==> src/rtl/store_buffer.sv <==
// Store buffer between the MEM stage and a single-port, 1-cycle-write memory block.
// Buffers up to DEPTH retired stores and drains them in FIFO order whenever no load
// owns the memory port. A load matching a pending store raises ld_hit and forces draining.
// Optional build macro STORE_BUF_FWD_EN: a load whose youngest matching entry is an SD
// is served from the buffer (ld_fwd_valid) instead of stalling.
module store_buffer #(
  parameter int unsigned MEM_BITS  = 20,
  parameter int unsigned DATA_SIZE = 64,
  parameter int unsigned DEPTH     = 4
) (
  input  logic                    clk,
  input  logic                    rst_n,
  input  logic                    st_valid,
  output logic                    st_ready,
  input  logic [MEM_BITS-1:0]     st_addr,
  input  logic [2:0]              st_mode,
  input  logic [DATA_SIZE-1:0]    st_data,
  input  logic                    ld_valid,
  input  logic [MEM_BITS-1:0]     ld_addr,
  input  logic [2:0]              ld_mode,
  output logic                    ld_hit,
  output logic                    ld_fwd_valid,
  output logic [DATA_SIZE-1:0]    ld_fwd_data,
  output logic                    mem_we,
  output logic [MEM_BITS-1:0]     mem_address,
  output logic [2:0]              mem_mode,
  output logic [DATA_SIZE-1:0]    mem_wdata,
  output logic                    empty,
  output logic [$clog2(DEPTH):0]  count
);

  localparam int unsigned PtrW = $clog2(DEPTH);
  localparam int unsigned CntW = PtrW + 1;
  localparam logic [CntW-1:0] FullCnt = CntW'(DEPTH);

  logic [MEM_BITS-1:0]  addr_q [DEPTH];
  logic [2:0]           mode_q [DEPTH];
  logic [DATA_SIZE-1:0] data_q [DEPTH];
  logic [DEPTH-1:0]     valid_q, valid_d;
  logic [PtrW-1:0]      head_q, head_d;
  logic [PtrW-1:0]      tail_q, tail_d;
  logic [CntW-1:0]      count_q, count_d;

  logic push;
  logic pop;
  logic any_match;
  logic load_owns;

  assign st_ready = (count_q != FullCnt);
  assign push     = st_valid && st_ready;
  assign empty    = (count_q == '0);
  assign count    = count_q;

  // Compare the load address against every pending entry (a same-cycle push is not seen)
  always_comb begin
    any_match = 1'b0;
    for (int unsigned i = 0; i < DEPTH; i++) begin
      if (valid_q[i] && (addr_q[i] == ld_addr)) begin
        any_match = 1'b1;
      end
    end
  end

`ifdef STORE_BUF_FWD_EN
  logic [PtrW-1:0] young_idx;
  logic            young_sd;

  // Memory-read style extension of forwarded doubleword data
  function automatic logic [DATA_SIZE-1:0] load_extend(input logic [2:0]           mode,
                                                       input logic [DATA_SIZE-1:0] d);
    logic sext;
    sext = ~mode[2];
    unique case (mode[1:0])
      2'b00:   load_extend = {{(DATA_SIZE-8){sext & d[7]}}, d[7:0]};
      2'b01:   load_extend = {{(DATA_SIZE-16){sext & d[15]}}, d[15:0]};
      2'b10:   load_extend = {{(DATA_SIZE-32){sext & d[31]}}, d[31:0]};
      default: load_extend = d;
    endcase
  endfunction

  // Walk from head (oldest) to newest so the last match is the youngest store
  always_comb begin
    young_idx = '0;
    for (int unsigned i = 0; i < DEPTH; i++) begin
      if (valid_q[head_q + PtrW'(i)] && (addr_q[head_q + PtrW'(i)] == ld_addr)) begin
        young_idx = head_q + PtrW'(i);
      end
    end
  end

  assign young_sd     = (mode_q[young_idx] == 3'b011);
  assign ld_fwd_valid = ld_valid && any_match && young_sd;
  assign ld_hit       = ld_valid && any_match && !young_sd;
  assign ld_fwd_data  = ld_fwd_valid ? load_extend(ld_mode, data_q[young_idx]) : '0;
`else
  assign ld_fwd_valid = 1'b0;
  assign ld_fwd_data  = '0;
  assign ld_hit       = ld_valid && any_match;
`endif

  // A non-stalled load takes the port; otherwise the head store drains if present
  assign load_owns = ld_valid && !ld_hit;
  assign pop       = !load_owns && (count_q != '0);

  // Memory port mux
  always_comb begin
    mem_we      = pop;
    mem_address = ld_addr;
    mem_mode    = ld_mode;
    mem_wdata   = '0;
    if (pop) begin
      mem_address = addr_q[head_q];
      mem_mode    = mode_q[head_q];
      mem_wdata   = data_q[head_q];
    end
  end

  // Next-state for pointers, occupancy and valid bits
  always_comb begin
    head_d  = head_q;
    tail_d  = tail_q;
    count_d = count_q;
    valid_d = valid_q;
    if (pop) begin
      valid_d[head_q] = 1'b0;
      head_d          = head_q + PtrW'(1);
    end
    if (push) begin
      valid_d[tail_q] = 1'b1;
      tail_d          = tail_q + PtrW'(1);
    end
    unique case ({push, pop})
      2'b10:   count_d = count_q + CntW'(1);
      2'b01:   count_d = count_q - CntW'(1);
      default: count_d = count_q;
    endcase
  end

  // Control state; reset discards all pending stores
  always_ff @(posedge clk or negedge rst_n) begin
    if (!rst_n) begin
      head_q  <= '0;
      tail_q  <= '0;
      count_q <= '0;
      valid_q <= '0;
    end else begin
      head_q  <= head_d;
      tail_q  <= tail_d;
      count_q <= count_d;
      valid_q <= valid_d;
    end
  end

  // Entry payload; only meaningful while the matching valid bit is set
  always_ff @(posedge clk) begin
    if (push) begin
      addr_q[tail_q] <= st_addr;
      mode_q[tail_q] <= st_mode;
      data_q[tail_q] <= st_data;
    end
  end

endmodule

==> config.mk <==
export PLATFORM = asap7
export DESIGN_NAME = store_buffer
export DESIGN_NICKNAME = d
export VERILOG_FILES = /design/src/rtl/store_buffer.sv
export SDC_FILE = /design/constraint.sdc
export NUM_CORES = 1
export LEC_CHECK = 0
export BUFFER_PORTS_ARGS = -buffer_cell BUFx3_ASAP7_75t_R
export CORE_MARGIN = 1.5
export CORE_UTILIZATION = 45
export CORNER = BC
export DETAILED_ROUTE_END_ITERATION = 6
export GPL_TIMING_DRIVEN = 0
export HOLD_SLACK_MARGIN = 8.0
export PLACE_DENSITY = 0.79
export SKIP_LAST_GASP = 1
export SLEW_MARGIN = 10
export SYNTH_ARGS = -nofsm -noshare
export SYNTH_HDL_FRONTEND = slang
export SYNTH_SLANG_ARGS = --single-unit
==> constraint.sdc <==
# times in ps, capacitances in fF
create_clock -name clk -period 260 [get_ports clk]
set_input_delay 26 -clock clk [delete_from_list [all_inputs] [get_ports clk]]
set_output_delay 26 -clock clk [all_outputs]
set_load 5 [all_outputs]
==> asap7_excerpts/config.mk <==
# Some lines of asap7/config.mk
# A value set with ?= is a default, which the design's own settings replace.
export DONT_USE_CELLS          = *x1p*_ASAP7* *xp*_ASAP7*
export DONT_USE_CELLS          += SDF* ICG*
export PLACE_DENSITY ?= 0.60
export MIN_ROUTING_LAYER       ?= M2
export MIN_CLK_ROUTING_LAYER   ?= M4
export MAX_ROUTING_LAYER       ?= M7
==> asap7_excerpts/tech.lef <==
# Some lines of asap7/lef/asap7_tech_1x_201209.lef
LAYER M2
  TYPE ROUTING ;
  DIRECTION HORIZONTAL ;
  WIDTH 0.018 ;
  PITCH 0.045 0.036 ;
END M2
LAYER M3
  TYPE ROUTING ;
  DIRECTION VERTICAL ;
  PITCH 0.036 ;
  WIDTH 0.018 ;
END M3
LAYER M4
  TYPE ROUTING ;
  DIRECTION HORIZONTAL ;
  PITCH 0.048 ;
  WIDTH 0.024 ;
END M4
LAYER M5
  TYPE ROUTING ;
  DIRECTION VERTICAL ;
  PITCH 0.048 ;
  WIDTH 0.024 ;
END M5
LAYER M6
  TYPE ROUTING ;
  DIRECTION HORIZONTAL ;
  PITCH 0.064 ;
  WIDTH 0.032 ;
END M6
LAYER M7
  TYPE ROUTING ;
  DIRECTION VERTICAL ;
  PITCH 0.064 ;
  WIDTH 0.032 ;
  TYPE ROUTING ;
  DIRECTION VERTICAL ;
END M7
# Some lines of asap7/lef/asap7sc7p5t_28_R_1x_220121a.lef
SITE asap7sc7p5t
  CLASS CORE ;
  SIZE 0.054 BY 0.270 ;
END asap7sc7p5t
==> asap7_excerpts/setRC.tcl <==
# Some lines of asap7/setRC.tcl
# kohm/um and fF/um, for estimates until the routed wires are extracted.
set_layer_rc -layer M2 -resistance 4.62311E-02 -capacitance 1.84542E-01
set_layer_rc -layer M3 -resistance 3.63251E-02 -capacitance 1.53955E-01
set_layer_rc -layer M4 -resistance 2.03083E-02 -capacitance 1.89434E-01
set_layer_rc -layer M5 -resistance 1.93005E-02 -capacitance 1.71593E-01
set_layer_rc -layer M6 -resistance 1.18619E-02 -capacitance 1.76146E-01
set_layer_rc -layer M7 -resistance 1.25311E-02 -capacitance 1.47030E-01
set_wire_rc -signal -resistance 3.23151E-02 -capacitance 1.73323E-01
set_wire_rc -clock -resistance 5.13971E-02 -capacitance 1.44549E-01
==> asap7_excerpts/cells.lib <==
/* An excerpt, not the whole library; the values are those that the flow read. It holds, for a
   selection of cell families, the type with the most total area after synthesis of the first run.
   It also covers part of the worst setup path after layout of the first run. Some of that path's
   arcs have their delay table, with only the index points near the path's slews and loads. Where
   several tables fit an arc's edges, the slowest sets its delay; tables that set no delay on this
   path are left out. Units and nominal conditions, the same in each file, are given once. Other
   cells, attributes and tables are omitted. */
/* asap7/lib/NLDM/asap7sc7p5t_AO_RVT_FF_nldm_211120.lib.gz */
library (asap7sc7p5t_AO_RVT_FF_nldm_211120) {
  delay_model : table_lookup;
  capacitive_load_unit (1,ff);
  leakage_power_unit : "1pW";
  time_unit : "1ps";
  voltage_unit : "1V";
  nom_temperature : 0;
  nom_voltage : 0.77;
  operating_conditions (PVT_0P77V_0C) {
    process : 1;
    temperature : 0;
    voltage : 0.77;
  }
  cell (AO21x1_ASAP7_75t_R) {
    area : 0.08748;
    leakage_power () {
      value : 82.0151;
    }
    pin (Y) {
      direction : output;
      function : "(A1 * A2) + (B)";
    }
    pin (A1) {
      direction : input;
      capacitance : 0.620008;
    }
    pin (A2) {
      direction : input;
      capacitance : 0.634173;
    }
    pin (B) {
      direction : input;
      capacitance : 0.634463;
    }
  }
}
/* asap7/lib/NLDM/asap7sc7p5t_INVBUF_RVT_FF_nldm_220122.lib.gz */
library (asap7sc7p5t_INVBUF_RVT_FF_nldm_211120) {
  lu_table_template (delay_template_7x7_x1) {
    variable_1 : input_net_transition;
    variable_2 : total_output_net_capacitance;
  }
  cell (BUFx12f_ASAP7_75t_R) {
    area : 0.26244;
    pin (Y) {
      direction : output;
      function : "A";
      timing () {
        related_pin : "A";
        timing_sense : positive_unate;
        timing_type : combinational;
        cell_rise (delay_template_7x7_x1) {
          index_1 ("5, 10, 20, 40, 80");
          index_2 ("5.76, 11.52, 23.04");
          values ( \
            "11.7695, 13.6289, 16.8438", \
            "13.2901, 15.1454, 18.3575", \
            "15.7783, 17.655, 20.8807", \
            "19.1883, 21.0962, 24.3763", \
            "23.5832, 25.5927, 28.9187" \
          );
        }
      }
    }
    pin (A) {
      direction : input;
      capacitance : 2.60175;
    }
  }
}
/* asap7/lib/NLDM/asap7sc7p5t_OA_RVT_FF_nldm_211120.lib.gz */
library (asap7sc7p5t_OA_RVT_FF_nldm_211120) {
  lu_table_template (delay_template_7x7_x1) {
    variable_1 : input_net_transition;
    variable_2 : total_output_net_capacitance;
  }
  cell (OA211x2_ASAP7_75t_R) {
    area : 0.11664;
    leakage_power () {
      value : 109.87;
    }
    pin (Y) {
      direction : output;
      function : "(A1 * B * C) + (A2 * B * C)";
    }
    pin (A1) {
      direction : input;
      capacitance : 0.541166;
    }
    pin (A2) {
      direction : input;
      capacitance : 0.570419;
    }
    pin (B) {
      direction : input;
      capacitance : 0.437017;
    }
    pin (C) {
      direction : input;
      capacitance : 0.447261;
    }
  }
  cell (OA21x2_ASAP7_75t_R) {
    area : 0.10206;
    pin (Y) {
      direction : output;
      function : "(A1 * B) + (A2 * B)";
      timing () {
        related_pin : "B";
        timing_sense : positive_unate;
        timing_type : combinational;
        when : "(A1 * !A2)";
        cell_rise (delay_template_7x7_x1) {
          index_1 ("10, 20");
          index_2 ("1.44, 2.88, 5.76");
          values ( \
            "17.1387, 19.688, 24.067", \
            "18.9316, 21.4773, 25.8598" \
          );
        }
      }
    }
    pin (A1) {
      direction : input;
      capacitance : 0.618357;
    }
    pin (A2) {
      direction : input;
      capacitance : 0.64849;
    }
    pin (B) {
      direction : input;
      capacitance : 0.636321;
    }
  }
}
/* asap7/lib/NLDM/asap7sc7p5t_SIMPLE_RVT_FF_nldm_211120.lib.gz */
library (asap7sc7p5t_SIMPLE_RVT_FF_nldm_250407) {
  lu_table_template (delay_template_7x7) {
    variable_1 : input_net_transition;
    variable_2 : total_output_net_capacitance;
  }
  cell (AND5x2_ASAP7_75t_R) {
    area : 0.2916;
    pin (Y) {
      direction : output;
      function : "(A * B * C * D * E)";
      timing () {
        related_pin : "C";
        timing_sense : positive_unate;
        timing_type : combinational;
        cell_fall (delay_template_7x7) {
          index_1 ("10, 20");
          index_2 ("5.76, 11.52, 23.04");
          values ( \
            "25.7791, 32.8372, 46.3885", \
            "29.1478, 36.2191, 49.7755" \
          );
        }
      }
    }
    pin (A) {
      direction : input;
      capacitance : 1.08663;
    }
    pin (B) {
      direction : input;
      capacitance : 1.0386;
    }
    pin (C) {
      direction : input;
      capacitance : 1.07039;
    }
    pin (D) {
      direction : input;
      capacitance : 1.03709;
    }
    pin (E) {
      direction : input;
      capacitance : 1.02537;
    }
  }
  cell (NAND2x1_ASAP7_75t_R) {
    area : 0.08748;
    cell_leakage_power : 73.0228;
    leakage_power () {
      value : 73.0228;
    }
    pin (Y) {
      direction : output;
      function : "(!A) + (!B)";
    }
    pin (A) {
      direction : input;
      capacitance : 1.07898;
    }
    pin (B) {
      direction : input;
      capacitance : 1.08055;
    }
  }
  cell (NOR2x2_ASAP7_75t_R) {
    area : 0.1458;
    pin (Y) {
      direction : output;
      function : "(!A * !B)";
      timing () {
        related_pin : "B";
        timing_sense : negative_unate;
        timing_type : combinational;
        cell_rise (delay_template_7x7) {
          index_1 ("5, 10, 20");
          index_2 ("2.88, 5.76, 11.52");
          values ( \
            "8.06951, 11.8775, 19.3542", \
            "9.57951, 13.4041, 20.9057", \
            "12.0381, 16.54, 24.08" \
          );
        }
      }
    }
    pin (A) {
      direction : input;
      capacitance : 2.10831;
    }
    pin (B) {
      direction : input;
      capacitance : 2.22658;
    }
  }
}
/* asap7/lib/NLDM/asap7sc7p5t_SEQ_RVT_FF_nldm_220123.lib */
library (asap7sc7p5t_SEQ_RVT_FF_nldm_220123) {
  cell (DFFHQNx1_ASAP7_75t_R) {
    area : 0.2916;
    leakage_power () {
      value : 150.698;
    }
    pin (QN) {
      direction : output;
      function : "IQN";
    }
    pin (CLK) {
      direction : input;
      capacitance : 0.52201;
    }
    pin (D) {
      direction : input;
      capacitance : 0.62135;
    }
    ff (IQN,IQNN) {
      clocked_on : "CLK";
      next_state : "!D";
    }
  }
}
# == The excerpt's cells in the synthesized netlist of the first run ==
# synth_cells_by_type
lib_cell,n,total_area_um2
DFFHQNx1,348,101.477
AO21x1,353,30.880
OA211x2,178,20.762
NAND2x1,181,15.834
OA21x2,94,9.594
AND5x2,1,0.292
NOR2x2,1,0.146
types not in the excerpt (30),934,80.248
total,2090,259.232

# == Cell delays on the worst setup path of the routed design of the first run ==
# With extracted wires. A load is pins plus wire; the timer also models wire resistance, so a delay can differ from the table's value at that load.
# layout_launch
kind,reg2out
launch_clock_arrival_ps,71.5
# layout_arcs
lib_cell,pins,edge_in_out,wire_delay_in_ps,in_slew_ps,fanout,load_cap_fF,arc_delay_ps
DFFHQNx1,CLK to QN,rise to fall,0.0,13.3,3,3.73,46.3
AO22x1,B2 to Y,fall to fall,0.7,30.1,1,0.67,23.8
OR5x1,C to Y,fall to fall,0.1,8.1,1,0.87,30.9
OR4x1,A to Y,fall to fall,0.1,12.0,2,1.72,27.0
OR3x1,B to Y,fall to fall,0.2,15.4,1,1.24,23.3
AND5x2,C to Y,fall to fall,0.1,11.2,4,5.71,25.6
NOR2x2,B to Y,fall to rise,1.2,20.0,2,3.59,13.0
BUFx12f,A to Y,rise to rise,0.3,17.2,7,19.94,16.0
BUFx12f,A to Y,rise to rise,10.2,35.5,10,9.60,19.0
OA21x2,B to Y,rise to rise,1.6,11.8,1,1.18,17.0
BUFx3,A to Y,rise to rise,0.2,7.9,1,5.26,16.3
# layout_path_end
t_arrival_ps,344.9
required_ps,234.0
slack_ps,-110.9

==> results of run 1 <==
report_power, final:
group	switching [mW]	internal, mW
Clock	0.766	0.912
Sequential	0.727	4.02
Combinational	3.50	3.80
Total	4.99	8.73
path summary, 6_finish.rpt:
check                           cells after the start                endpoint  slack [ps]
worst max-delay path                               10           mem_wdata[37]        -111
worst min-delay path                                5  data_q[2][9]$_DFFE_PP_           9
worst max register to register                     10   head_q[0]$_DFFE_PN0P_         -16
worst min register to register                      1    valid_q[0]$_DFF_PN0_          42
max in group asynchronous                           6   tail_q[1]$_DFFE_PN0P_         229
min in group asynchronous                           6    valid_q[2]$_DFF_PN0_          12
per-stage QoR:
stage	setup WS [ps]	hold slack [ps]
floorplan	-9.14	9.10
CTS	-106	8.04
global placement	-46.9	30.8
finish	-111	8.95
detailed placement	-45.7	30.8
global route	-117	8.12
cells in the mapped netlist, types with 9 or more instances:
library cell	instances	area, um^2
NOR2x1	176	15.4
OR3x1	10	0.875
NAND2x1	181	15.8
DFFHQNx1	348	101
OR4x1	32	3.27
BUFx2	209	15.2
INVx1	192	8.40
AO21x1	353	30.9
AND2x2	177	15.5
XOR2x2	28	4.49
OA211x2	178	20.8
XNOR2x2	25	4.01
OA21x2	94	9.59
AND4x1	9	0.919
DFFASRHQNx1	11	4.17
BUFx6f	9	1.31
layer usage:
layer	track usage, %	up-vias
M1	-	8232
M2	26.2	11700
M3	25.2	1714
M4	2.77	238
M5	2.24	2
M6	0	0
M7	0	-
sequential cells by signal (all words and copies together) (netlist names):
register,count
tail_q,2
count,3
data_q,256
valid_q,4
head_q,2
addr_q,80
mode_q,12
worst max-delay path, stage by stage (launching register included):
cell	delay (ps)
DFFHQNx1	46
AO22x1	24
OR5x1	31
OR4x1	27
OR3x1	23
AND5x2	26
NOR2x2	13
BUFx12f	16
BUFx12f	19
OA21x2	17
BUFx3	16
timing repair:
item	in CTS	in global routing
gates cloned	1	0
endpoints found under the setup margin	94	177
hold buffers	421	6
hold endpoints to repair	363	6
setup buffers	12	8
gates resized for setup	27	24
pin swaps	9	5
layout make-up:
cell class                 count  area [um^2]  area share [%]
buffer                       223         18.0            5.50
clock inverter                 6        0.758           0.231
timing repair buffer         642         50.7            15.4
sequential                   359          106            32.2
multi-input combinational   1312          128            39.0
tap                          176         5.13            1.56
clock buffer                  30         8.27            2.52
tie                           76         3.32            1.01
inverter                     192         8.41            2.56
kinds of logic after synthesis:
kind of cell	synth area share, %
and+or+nand+nor	21.0
other	0.0337
buffers and inverters	9.86
xor gates and xnor gates	3.48
DFF	40.8
AOI/OAI and AO/OA	24.8
==> metrics.md, run 1 <==
| Metric | Value |
|---|---|
| M4 routed wirelength | 892 um |
| Synthesized flop and latch total | 359 |
| Via density | 7.24 |
| Max-Slew Margin vs Limit | 78.4% |
| Setup TNS | -9410 ps |
| First-pass iteration count of the detailed router | 4 |
| Nets | 2940 |
| Fin crit share | 143% |
| Most frequent cells in the layout | 615 x BUFx2, 353 x AO21x1, 348 x DFFHQNx1, 224 x BUFx3, 191 x INVx1 |
| Row count | 88 |
| Initial DRC count | 429 |
| Asr flop ratio synth | 3.06% |
| DIE WIDTH | 27.0 um |
| Leading cell type in the layout, fill and taps excluded | BUFx2 |
| Filler cells | 2833 |
| Routability cong. | 0.612 |
| CTS root buf | BUFx8 |
| Setup crit end kind | output pin |
| Design area | 328 um^2 |
| Leak | 209 nW |
| WL/cell | 2.44 um |
| CTS Buf Count | 20 |
| Pwr dens | 41800 nW/um^2 |
| Status | complete, but fails checks |
| Final Hold Viols | 0 |
| Die area | 729 um^2 |
| Reg-to-reg startpoint | addr_q[3][4]$_DFFE_PP_ |
| Detailed-route DRC error count | 0 |
| GRT Total Usage | 11.7% |
| P&R area growth vs syn | 26.6% |
| Worst skew pair latency | 74 ps |
| Placed cells | 2535 |
| DR vias | 21800 |
| Crit Path Category | reg2out |
| Mapped Avg Cell Area | 0.124 um^2 |
| Synthesized instance count | 2090 |
| Placed inst area | 285 um^2 |
| H-Tree Level Count | 1 |
| Crit path required time | 234 ps |
| Post-synthesis sequential area ratio | 40.8% |
| Max VDD drop | 0.0102 V |
| Post-Route WL | 7350 um |
| Least-Margin Pin Slew | 69.2 ps |
| Ys Warns | 1 |
| Failing checks | negative setup slack |
| Post-route minimum period | 371 ps |
| Number of global-route vias before repair | 20300 |
| Crit-path max FO | 10 |
| Post-synthesis cell area | 259 um^2 |
| First-pass GRT wire length | 11000 um |
| Hold wc startpoint | st_data[9] |
| Endpoints failing setup | 91 |
| Synth cell types | 37 |
| # diodes | 0 |
| Max-cap violations | 0 |
| Initial Util | 45.5% |
| RSZ-0062 raised after global routing | true |
| CTS tree | done |
| Maximum clock insertion buffer count | 3 |
| Highest clock rate | 2700 MHz |
| Largest net degree at the start of global routing | 26 |
| Non-Filler Instances | 3016 |
| Worst hold path class | in2reg |
| Clk pin slew, worst setup/hold paths | 13 ps |
| Clock skew | 9.82 ps |
| Slew Viols, Final | 0 |
| Commonest register cell after synthesis | DFFHQNx1 |
| Critical Path Source | addr_q[3][2]$_DFFE_PP_ |
| Share of layout cells above drive strength 1 | 49.9% |
| Top Ports | 273 |
| Pwr Total | 13.7 mW |
| Wl on M2 | 2550 um |
| Die H | 27.0 um |
| Final HPWL DP | 5100 um |
| Port Buffer Count | 195 |
| Finished Core Util | 57.6% |
| Num Clock Sinks | 359 |
| Grt ovf | 0 |
| Core ar. | 570 um^2 |
| Antenna Nets Post-Route | 0 |
| M3 WL | 3700 um |
| Critical path launch point type | flop |
| Final worst setup slack | -111 ps |
| Arr. time, crit path | 345 ps |
No activity file was read; power rests on OpenSTA's default activity.
==> run 2, diff against run 1 <==
Settings changed: HOLD_SLACK_MARGIN 8.0 to 10.0, REMOVE_ABC_BUFFERS set to 1.
==> run 2 against run 1 <==
Net effect:
- the run still ends with negative setup slack unresolved
- utilization increased by 1.7 points
- flip-flop and latch count unchanged
- power increased by 3.7%
- clock power is 5% lower
- register-to-register slack got worse by 4 ps
- global-route usage down 0.63 points
- die area stayed put
- first-iteration DRC count increased by 18%
- critical endpoint is now mem_mode[0]
- largest cell class unchanged
==> metrics.md, run 2 (same netlist as run 1, synthesis figures left out) <==
| Metric | Value |
|---|---|
| Power Internal | 9.15 mW |
| Switching power total | 5.07 mW |
| DIE WIDTH | 27.0 um |
| Setup crit end kind | output pin |
| Least-Margin Pin Slew | 110 ps |
| Top Registers | data_q x256, addr_q x80, mode_q x12 |
| Detailed-route DRC error count | 0 |
| Num Clock Sinks | 359 |
| Final Hold Viols | 0 |
| Die area | 729 um^2 |
| CTS Buf Count | 20 |
| Proportion of power drawn by the clock network | 11.2% |
| Worst skew pair latency | 71 ps |
| Via density | 7.52 |
| Maximum clock insertion buffer count | 3 |
| DR vias | 21900 |
| Row count | 88 |
| Port Buffer Count | 207 |
| CTS root buf | BUFx8 |
| Crit path required time | 234 ps |
| WL/cell | 2.65 um |
| GRT Total Usage | 11.0% |
| Sequential power share | 33.3% |
| Final worst setup slack | -118 ps |
| Nets | 2845 |
| Crit Path Category | reg2out |
| Pwr dens | 42100 nW/um^2 |
| H-Tree Level Count | 1 |
| Worst hold path class | in2reg |
| Leading cell type in the layout, fill and taps excluded | BUFx2 |
| Top Ports | 273 |
| Pwr Total | 14.2 mW |
| Slew Viols, Final | 0 |
| Grt ovf | 0 |
| Most frequent cells in the layout | 402 x BUFx2, 353 x AO21x1, 348 x DFFHQNx1, 224 x BUFx3, 188 x INVx1 |
| Endpoints failing setup | 101 |
| Core ar. | 570 um^2 |
| Placed cells | 2365 |
| Number of global-route vias before repair | 20000 |
| Logic pwr share | 55.5% |
| Largest register FFs | 256 |
| First-pass iteration count of the detailed router | 6 |
| Failing checks | negative setup slack |
| Antenna Nets Post-Route | 0 |
| RSZ-0062 raised after global routing | true |
| First-pass GRT wire length | 10500 um |
| CTS tree | done |
| Final HPWL DP | 4160 um |
| Post-Route WL | 7730 um |
| Final hold slack | 13.7 ps |
| Biggest register | data_q |
| Clk pin slew, worst setup/hold paths | 16 ps |
| P&R area growth vs syn | 30.3% |
| Largest net degree at the start of global routing | 67 |
| Clock skew | 8.09 ps |
| Max-cap violations | 0 |
| Leak | 226 nW |
| Flop-to-flop setup slack | -20 ps |
| Die H | 27.0 um |
| Crit-path max FO | 15 |
| Max-Slew Margin vs Limit | 65.5% |
| Critical path launch point type | flop |
| Initial Util | 45.5% |
| Arr. time, crit path | 352 ps |
| Status | complete, but fails checks |
| Initial DRC count | 506 |
| Fin crit share | 145% |
| # diodes | 0 |
| Max VDD drop | 0.0101 V |
| Non-Filler Instances | 2918 |
| Net Sw Frac | 35.7% |
| Share of layout cells above drive strength 1 | 48.6% |
| Post-route minimum period | 378 ps |
| Highest clock rate | 2640 MHz |
| Routability cong. | 0.561 |
==> run 2: cell count changes in the layout (fill, tap and decap cells not counted), moves of 8 or more <==
cell     before  now
AND2x2      177  164
BUFx12f       6   25
BUFx2       615  402
BUFx16f      18   38
BUFx8         4   14
BUFx10        0    8
AND2x4        0   13
BUFx6f       11   56
==> run 2: path summary, 6_finish.rpt <==
kind	start	to	cells after the start
setup / recovery	addr_q[0][12]$_DFFE_PP_	mem_mode[0]	9
hold / removal	st_mode[1]	mode_q[0][1]$_DFFE_PP_	5
setup reg to reg	addr_q[3][4]$_DFFE_PP_	head_q[1]$_DFFE_PN0P_	9
hold reg to reg	valid_q[0]$_DFF_PN0_	valid_q[0]$_DFF_PN0_	1
max in group asynchronous	rst_n	valid_q[3]$_DFF_PN0_	6
min in group asynchronous	rst_n	count[0]$_DFFE_PN0P_	6
==> run 2: layout make-up <==
class                      instances  area [um^2]
timing repair buffer             763         76.6
inverter                         192         8.46
tie                               76         3.32
clock inverter                     5        0.729
tap                              176         5.13
multi-input combinational       1319          131
fill                            2394          232
clock buffer                      28         7.46
sequential                       359          106
==> run 2: power by group through the flow <==
stage	registers (mW)	logic, mW	clock network, mW
after floorplan	4.86	5.01	0
after global placement	4.89	5.49	0
after detailed placement	4.86	6.64	0
after CTS	4.74	7.34	1.59
after global routing	4.79	8.13	1.64
final	4.74	7.90	1.59
==> run 2: per-stage QoR <==
stage / area (um^2) / setup TNS, ps / util (%) / worst slack [ps]
floorplan: 245 / -146411 / - / -722
global placement: 269 / -191517 / 47.1 / -918
detailed placement: 280 / -11995 / 49.2 / -131
CTS: 326 / -9669 / 57.2 / -112
global route: 338 / -10500 / 59.3 / -121
finish: 338 / -9827 / 59.3 / -118
==> run 2: critical path, stage by stage (launching register included) <==
cell and delay (ps):
DFFHQNx1 42, XNOR2x2 28, OR4x1 28, OR4x1 30, OR3x1 27, AND5x2 24, BUFx3 28, OR4x1 36
OA21x2 16, BUFx3 16
==> run 2: timing repair <==
action,CTS,global route
setup buffers,28,48
gates cloned,17,28
hold endpoints to repair,363,0
endpoints found under the setup margin,231,298
pin swaps,15,36
gates resized for setup,90,83
hold buffers,400,0
==> run 2: layer usage <==
layer | routed length [um] | track usage [%] | share of wire [%]
M2 | 2560 | 24.3 | 33
M3 | 3800 | 24.4 | 49
M4 | 1090 | 2.42 | 14
M5 | 282 | 2.04 | 3.6
M6 | 0 | 0 | 0
M7 | 0 | 0 | 0
==> run 3, diff against run 2 <==
Settings changed: SETUP_SLACK_MARGIN set to 30.0.
==> run 3 against run 2 <==
Net effect:
- flip-flop and latch count is the same
- combinational power grew 4.1%
- largest cell class unchanged
- via count grew 1.7%
- the run still ends with negative setup slack unresolved
- setup slack gained 2.0 ps
- final area grew 3.6%
- cell count shrank 0.14%
- clock power is essentially flat
- clock skew grew 0.93 ps
- routed wire length grew 5.1%
- die area is the same
- critical path depth is the same
==> metrics.md, run 3 (same netlist as run 1, synthesis figures left out) <==
| Metric | Value |
|---|---|
| Arr. time, crit path | 350 ps |
| Area occupied by multi-input gates | 137 um^2 |
| Critical path launch point type | flop |
| CTS tree | done |
| Net Sw Frac | 36.0% |
| P&R area growth vs syn | 35.0% |
| Slowest CP cell | DFFHQNx1 |
| Grt ovf | 0 |
| WL/cell | 2.79 um |
| Number of global-route vias before repair | 20400 |
| Biggest register | data_q |
| Switching power total | 5.27 mW |
| Wl on M2 | 2710 um |
| # diodes | 0 |
| Leading cell type in the layout, fill and taps excluded | BUFx2 |
| CTS root buf | BUFx8 |
| Slew Viols, Final | 0 |
| Reg-to-Reg End | head_q[1]$_DFFE_PN0P_ |
| CP max stage delay | 43 ps |
| Most frequent CP cell | OR4x1 |
| Die H | 27.0 um |
| Clk pin slew, worst setup/hold paths | 18 ps |
| Endpoints failing setup | 183 |
| Reg-to-reg startpoint | addr_q[3][6]$_DFFE_PP_ |
| Port Buffer Count | 207 |
| Largest register FFs | 256 |
| Fin crit share | 145% |
| Max-cap violations | 0 |
| Pre-CTS setup slack | -131 ps |
| Routability cong. | 0.561 |
| Die area | 729 um^2 |
| Setup crit end kind | output pin |
| Flop-to-flop setup slack | -36 ps |
| Post-Route WL | 8130 um |
| Worst R2R Path Depth | 10 |
| Top Registers | data_q x256, addr_q x80, mode_q x12 |
| Share of layout cells above drive strength 1 | 50.9% |
| Filler cells | 2328 |
| Sequential power share | 32.8% |
| Antenna Nets Post-Route | 0 |
| Row count | 88 |
| Crit Path Category | reg2out |
| First-pass iteration count of the detailed router | 4 |
| Final worst setup slack | -116 ps |
| Initial DRC count | 524 |
| Leak | 243 nW |
| Most frequent cells in the layout | 362 x BUFx2, 353 x AO21x1, 348 x DFFHQNx1, 227 x BUFx3, 188 x INVx1 |
| H-Tree Level Count | 1 |
| Final HPWL DP | 4160 um |
| M3 WL | 4010 um |
| DIE WIDTH | 27.0 um |
| Logic pwr share | 56.3% |
| Worst hold path class | in2async |
| First-pass GRT wire length | 11200 um |
| Top Ports | 273 |
| Highest clock rate | 2660 MHz |
| Design area | 350 um^2 |
| Proportion of power drawn by the clock network | 10.9% |
| Setup TNS | -10047 ps |
| Detailed-route DRC error count | 0 |
| Status | complete, but fails checks |
| Crit-path max FO | 15 |
| Crit path required time | 234 ps |
| Failing checks | negative setup slack |
| Post-route minimum period | 376 ps |
| GRT Total Usage | 12.1% |
| Pwr dens | 41800 nW/um^2 |
| Maximum clock insertion buffer count | 3 |
| Least-Margin Pin Slew | 128 ps |
| Power Internal | 9.35 mW |
| Core ar. | 570 um^2 |
| Initial Util | 45.5% |
| Reg area | 106 um^2 |
| RSZ-0062 raised after global routing | true |
| CTS Buf Count | 20 |
| Max-Slew Margin vs Limit | 59.9% |
| Worst skew pair latency | 72 ps |
| Num Clock Sinks | 359 |
| Crit path cell chain | AO22x1 > OR5x1 > OR4x1 > OR3x1 > AND5x2 > BUFx4f > OR4x1 > OA21x2 > BUFx3 |
| Final Hold Viols | 0 |
| DR vias | 22300 |
| Clock skew | 9.02 ps |
| M4 routed wirelength | 1070 um |
| Nets | 2841 |
| Placed inst area | 280 um^2 |
| Largest net degree at the start of global routing | 45 |
| Max VDD drop | 0.0106 V |
| Via density | 7.66 |
run 3: changes by cell type in the layout (fill, tap and decap cells not counted), sizes merged:
cell  previous run  this run
AND3            12        11
BUF            791       788
run 3: power by group through the flow:
stage | registers [mW] | clock network, mW | logic [mW]
3_3_place_gp | 4.89 | 0 | 5.49
2_1_floorplan | 4.86 | 0 | 5.01
6_report | 4.80 | 1.59 | 8.22
4_1_cts | 4.76 | 1.59 | 7.59
5_1_grt | 4.84 | 1.64 | 8.45
3_5_place_dp | 4.86 | 0 | 6.64
run 3: worst max path at each step:
stage                      startpoint              end  slack [ps]  cells past startpoint
6_report       addr_q[3][6]$_DFFE_PP_      mem_mode[0]        -116                      9
5_1_grt        addr_q[3][6]$_DFFE_PP_     mem_wdata[7]        -120                     10
4_1_cts        addr_q[0][0]$_DFFE_PP_  mem_address[12]        -112                      9
3_5_place_dp               ld_addr[8]    mem_wdata[14]        -131                     11
3_3_place_gp    head_q[0]$_DFFE_PN0P_    mem_wdata[21]        -918                      3
2_1_floorplan   head_q[0]$_DFFE_PN0P_   mem_address[3]        -722                      3
run 3: through the flow:
stage,hold WS [ps],power (mW),utilization [%],instances
2_1_floorplan,9.10,9.87,-,1939
3_3_place_gp,29.7,10.4,47.1,2322
3_5_place_dp,29.6,11.5,49.2,2365
4_1_cts,10.1,13.9,58.7,2857
5_1_grt,11.9,14.9,61.4,2914
6_report,13.2,14.6,61.4,2914
run 3: timing repair:
item | 4_1_cts | 5_1_grt
endpoints found under the setup margin | 386 | 413
hold buffers | 360 | 0
resized for setup | 193 | 181
pin swaps | 26 | 27
cloned | 40 | 18
hold endpoints to repair | 362 | 0
setup buffers | 59 | 39
run 3: layer usage:
| metal | vias to the layer above | share of wire, % | global-route usage, % |
|---|---|---|---|
| M7 | - | 0 | 0 |
| M6 | 0 | 0 | 0 |
| M5 | 0 | 4.2 | 2.78 |
| M4 | 286 | 13 | 3.02 |
| M3 | 1889 | 49 | 26.1 |
| M2 | 12100 | 33 | 26.5 |
| M1 | 8044 | - | - |
run 3: final cells by class:
type                       instances  share of cell area [%]
clock buffer                      28                    2.13
tie                               76                   0.950
multi-input combinational       1318                    39.2
timing repair buffer             760                    23.4
tap                              176                    1.47
inverter                         192                    2.43
sequential                       359                    30.2
clock inverter                     5                   0.208
run 3: worst max-delay path, delay by kind of cell, from the launching register on:
family / cells / cell delay, ps
simple gates: 5 / 148
flops: 1 / 43
compound gates: 2 / 40
buf+inv: 2 / 38
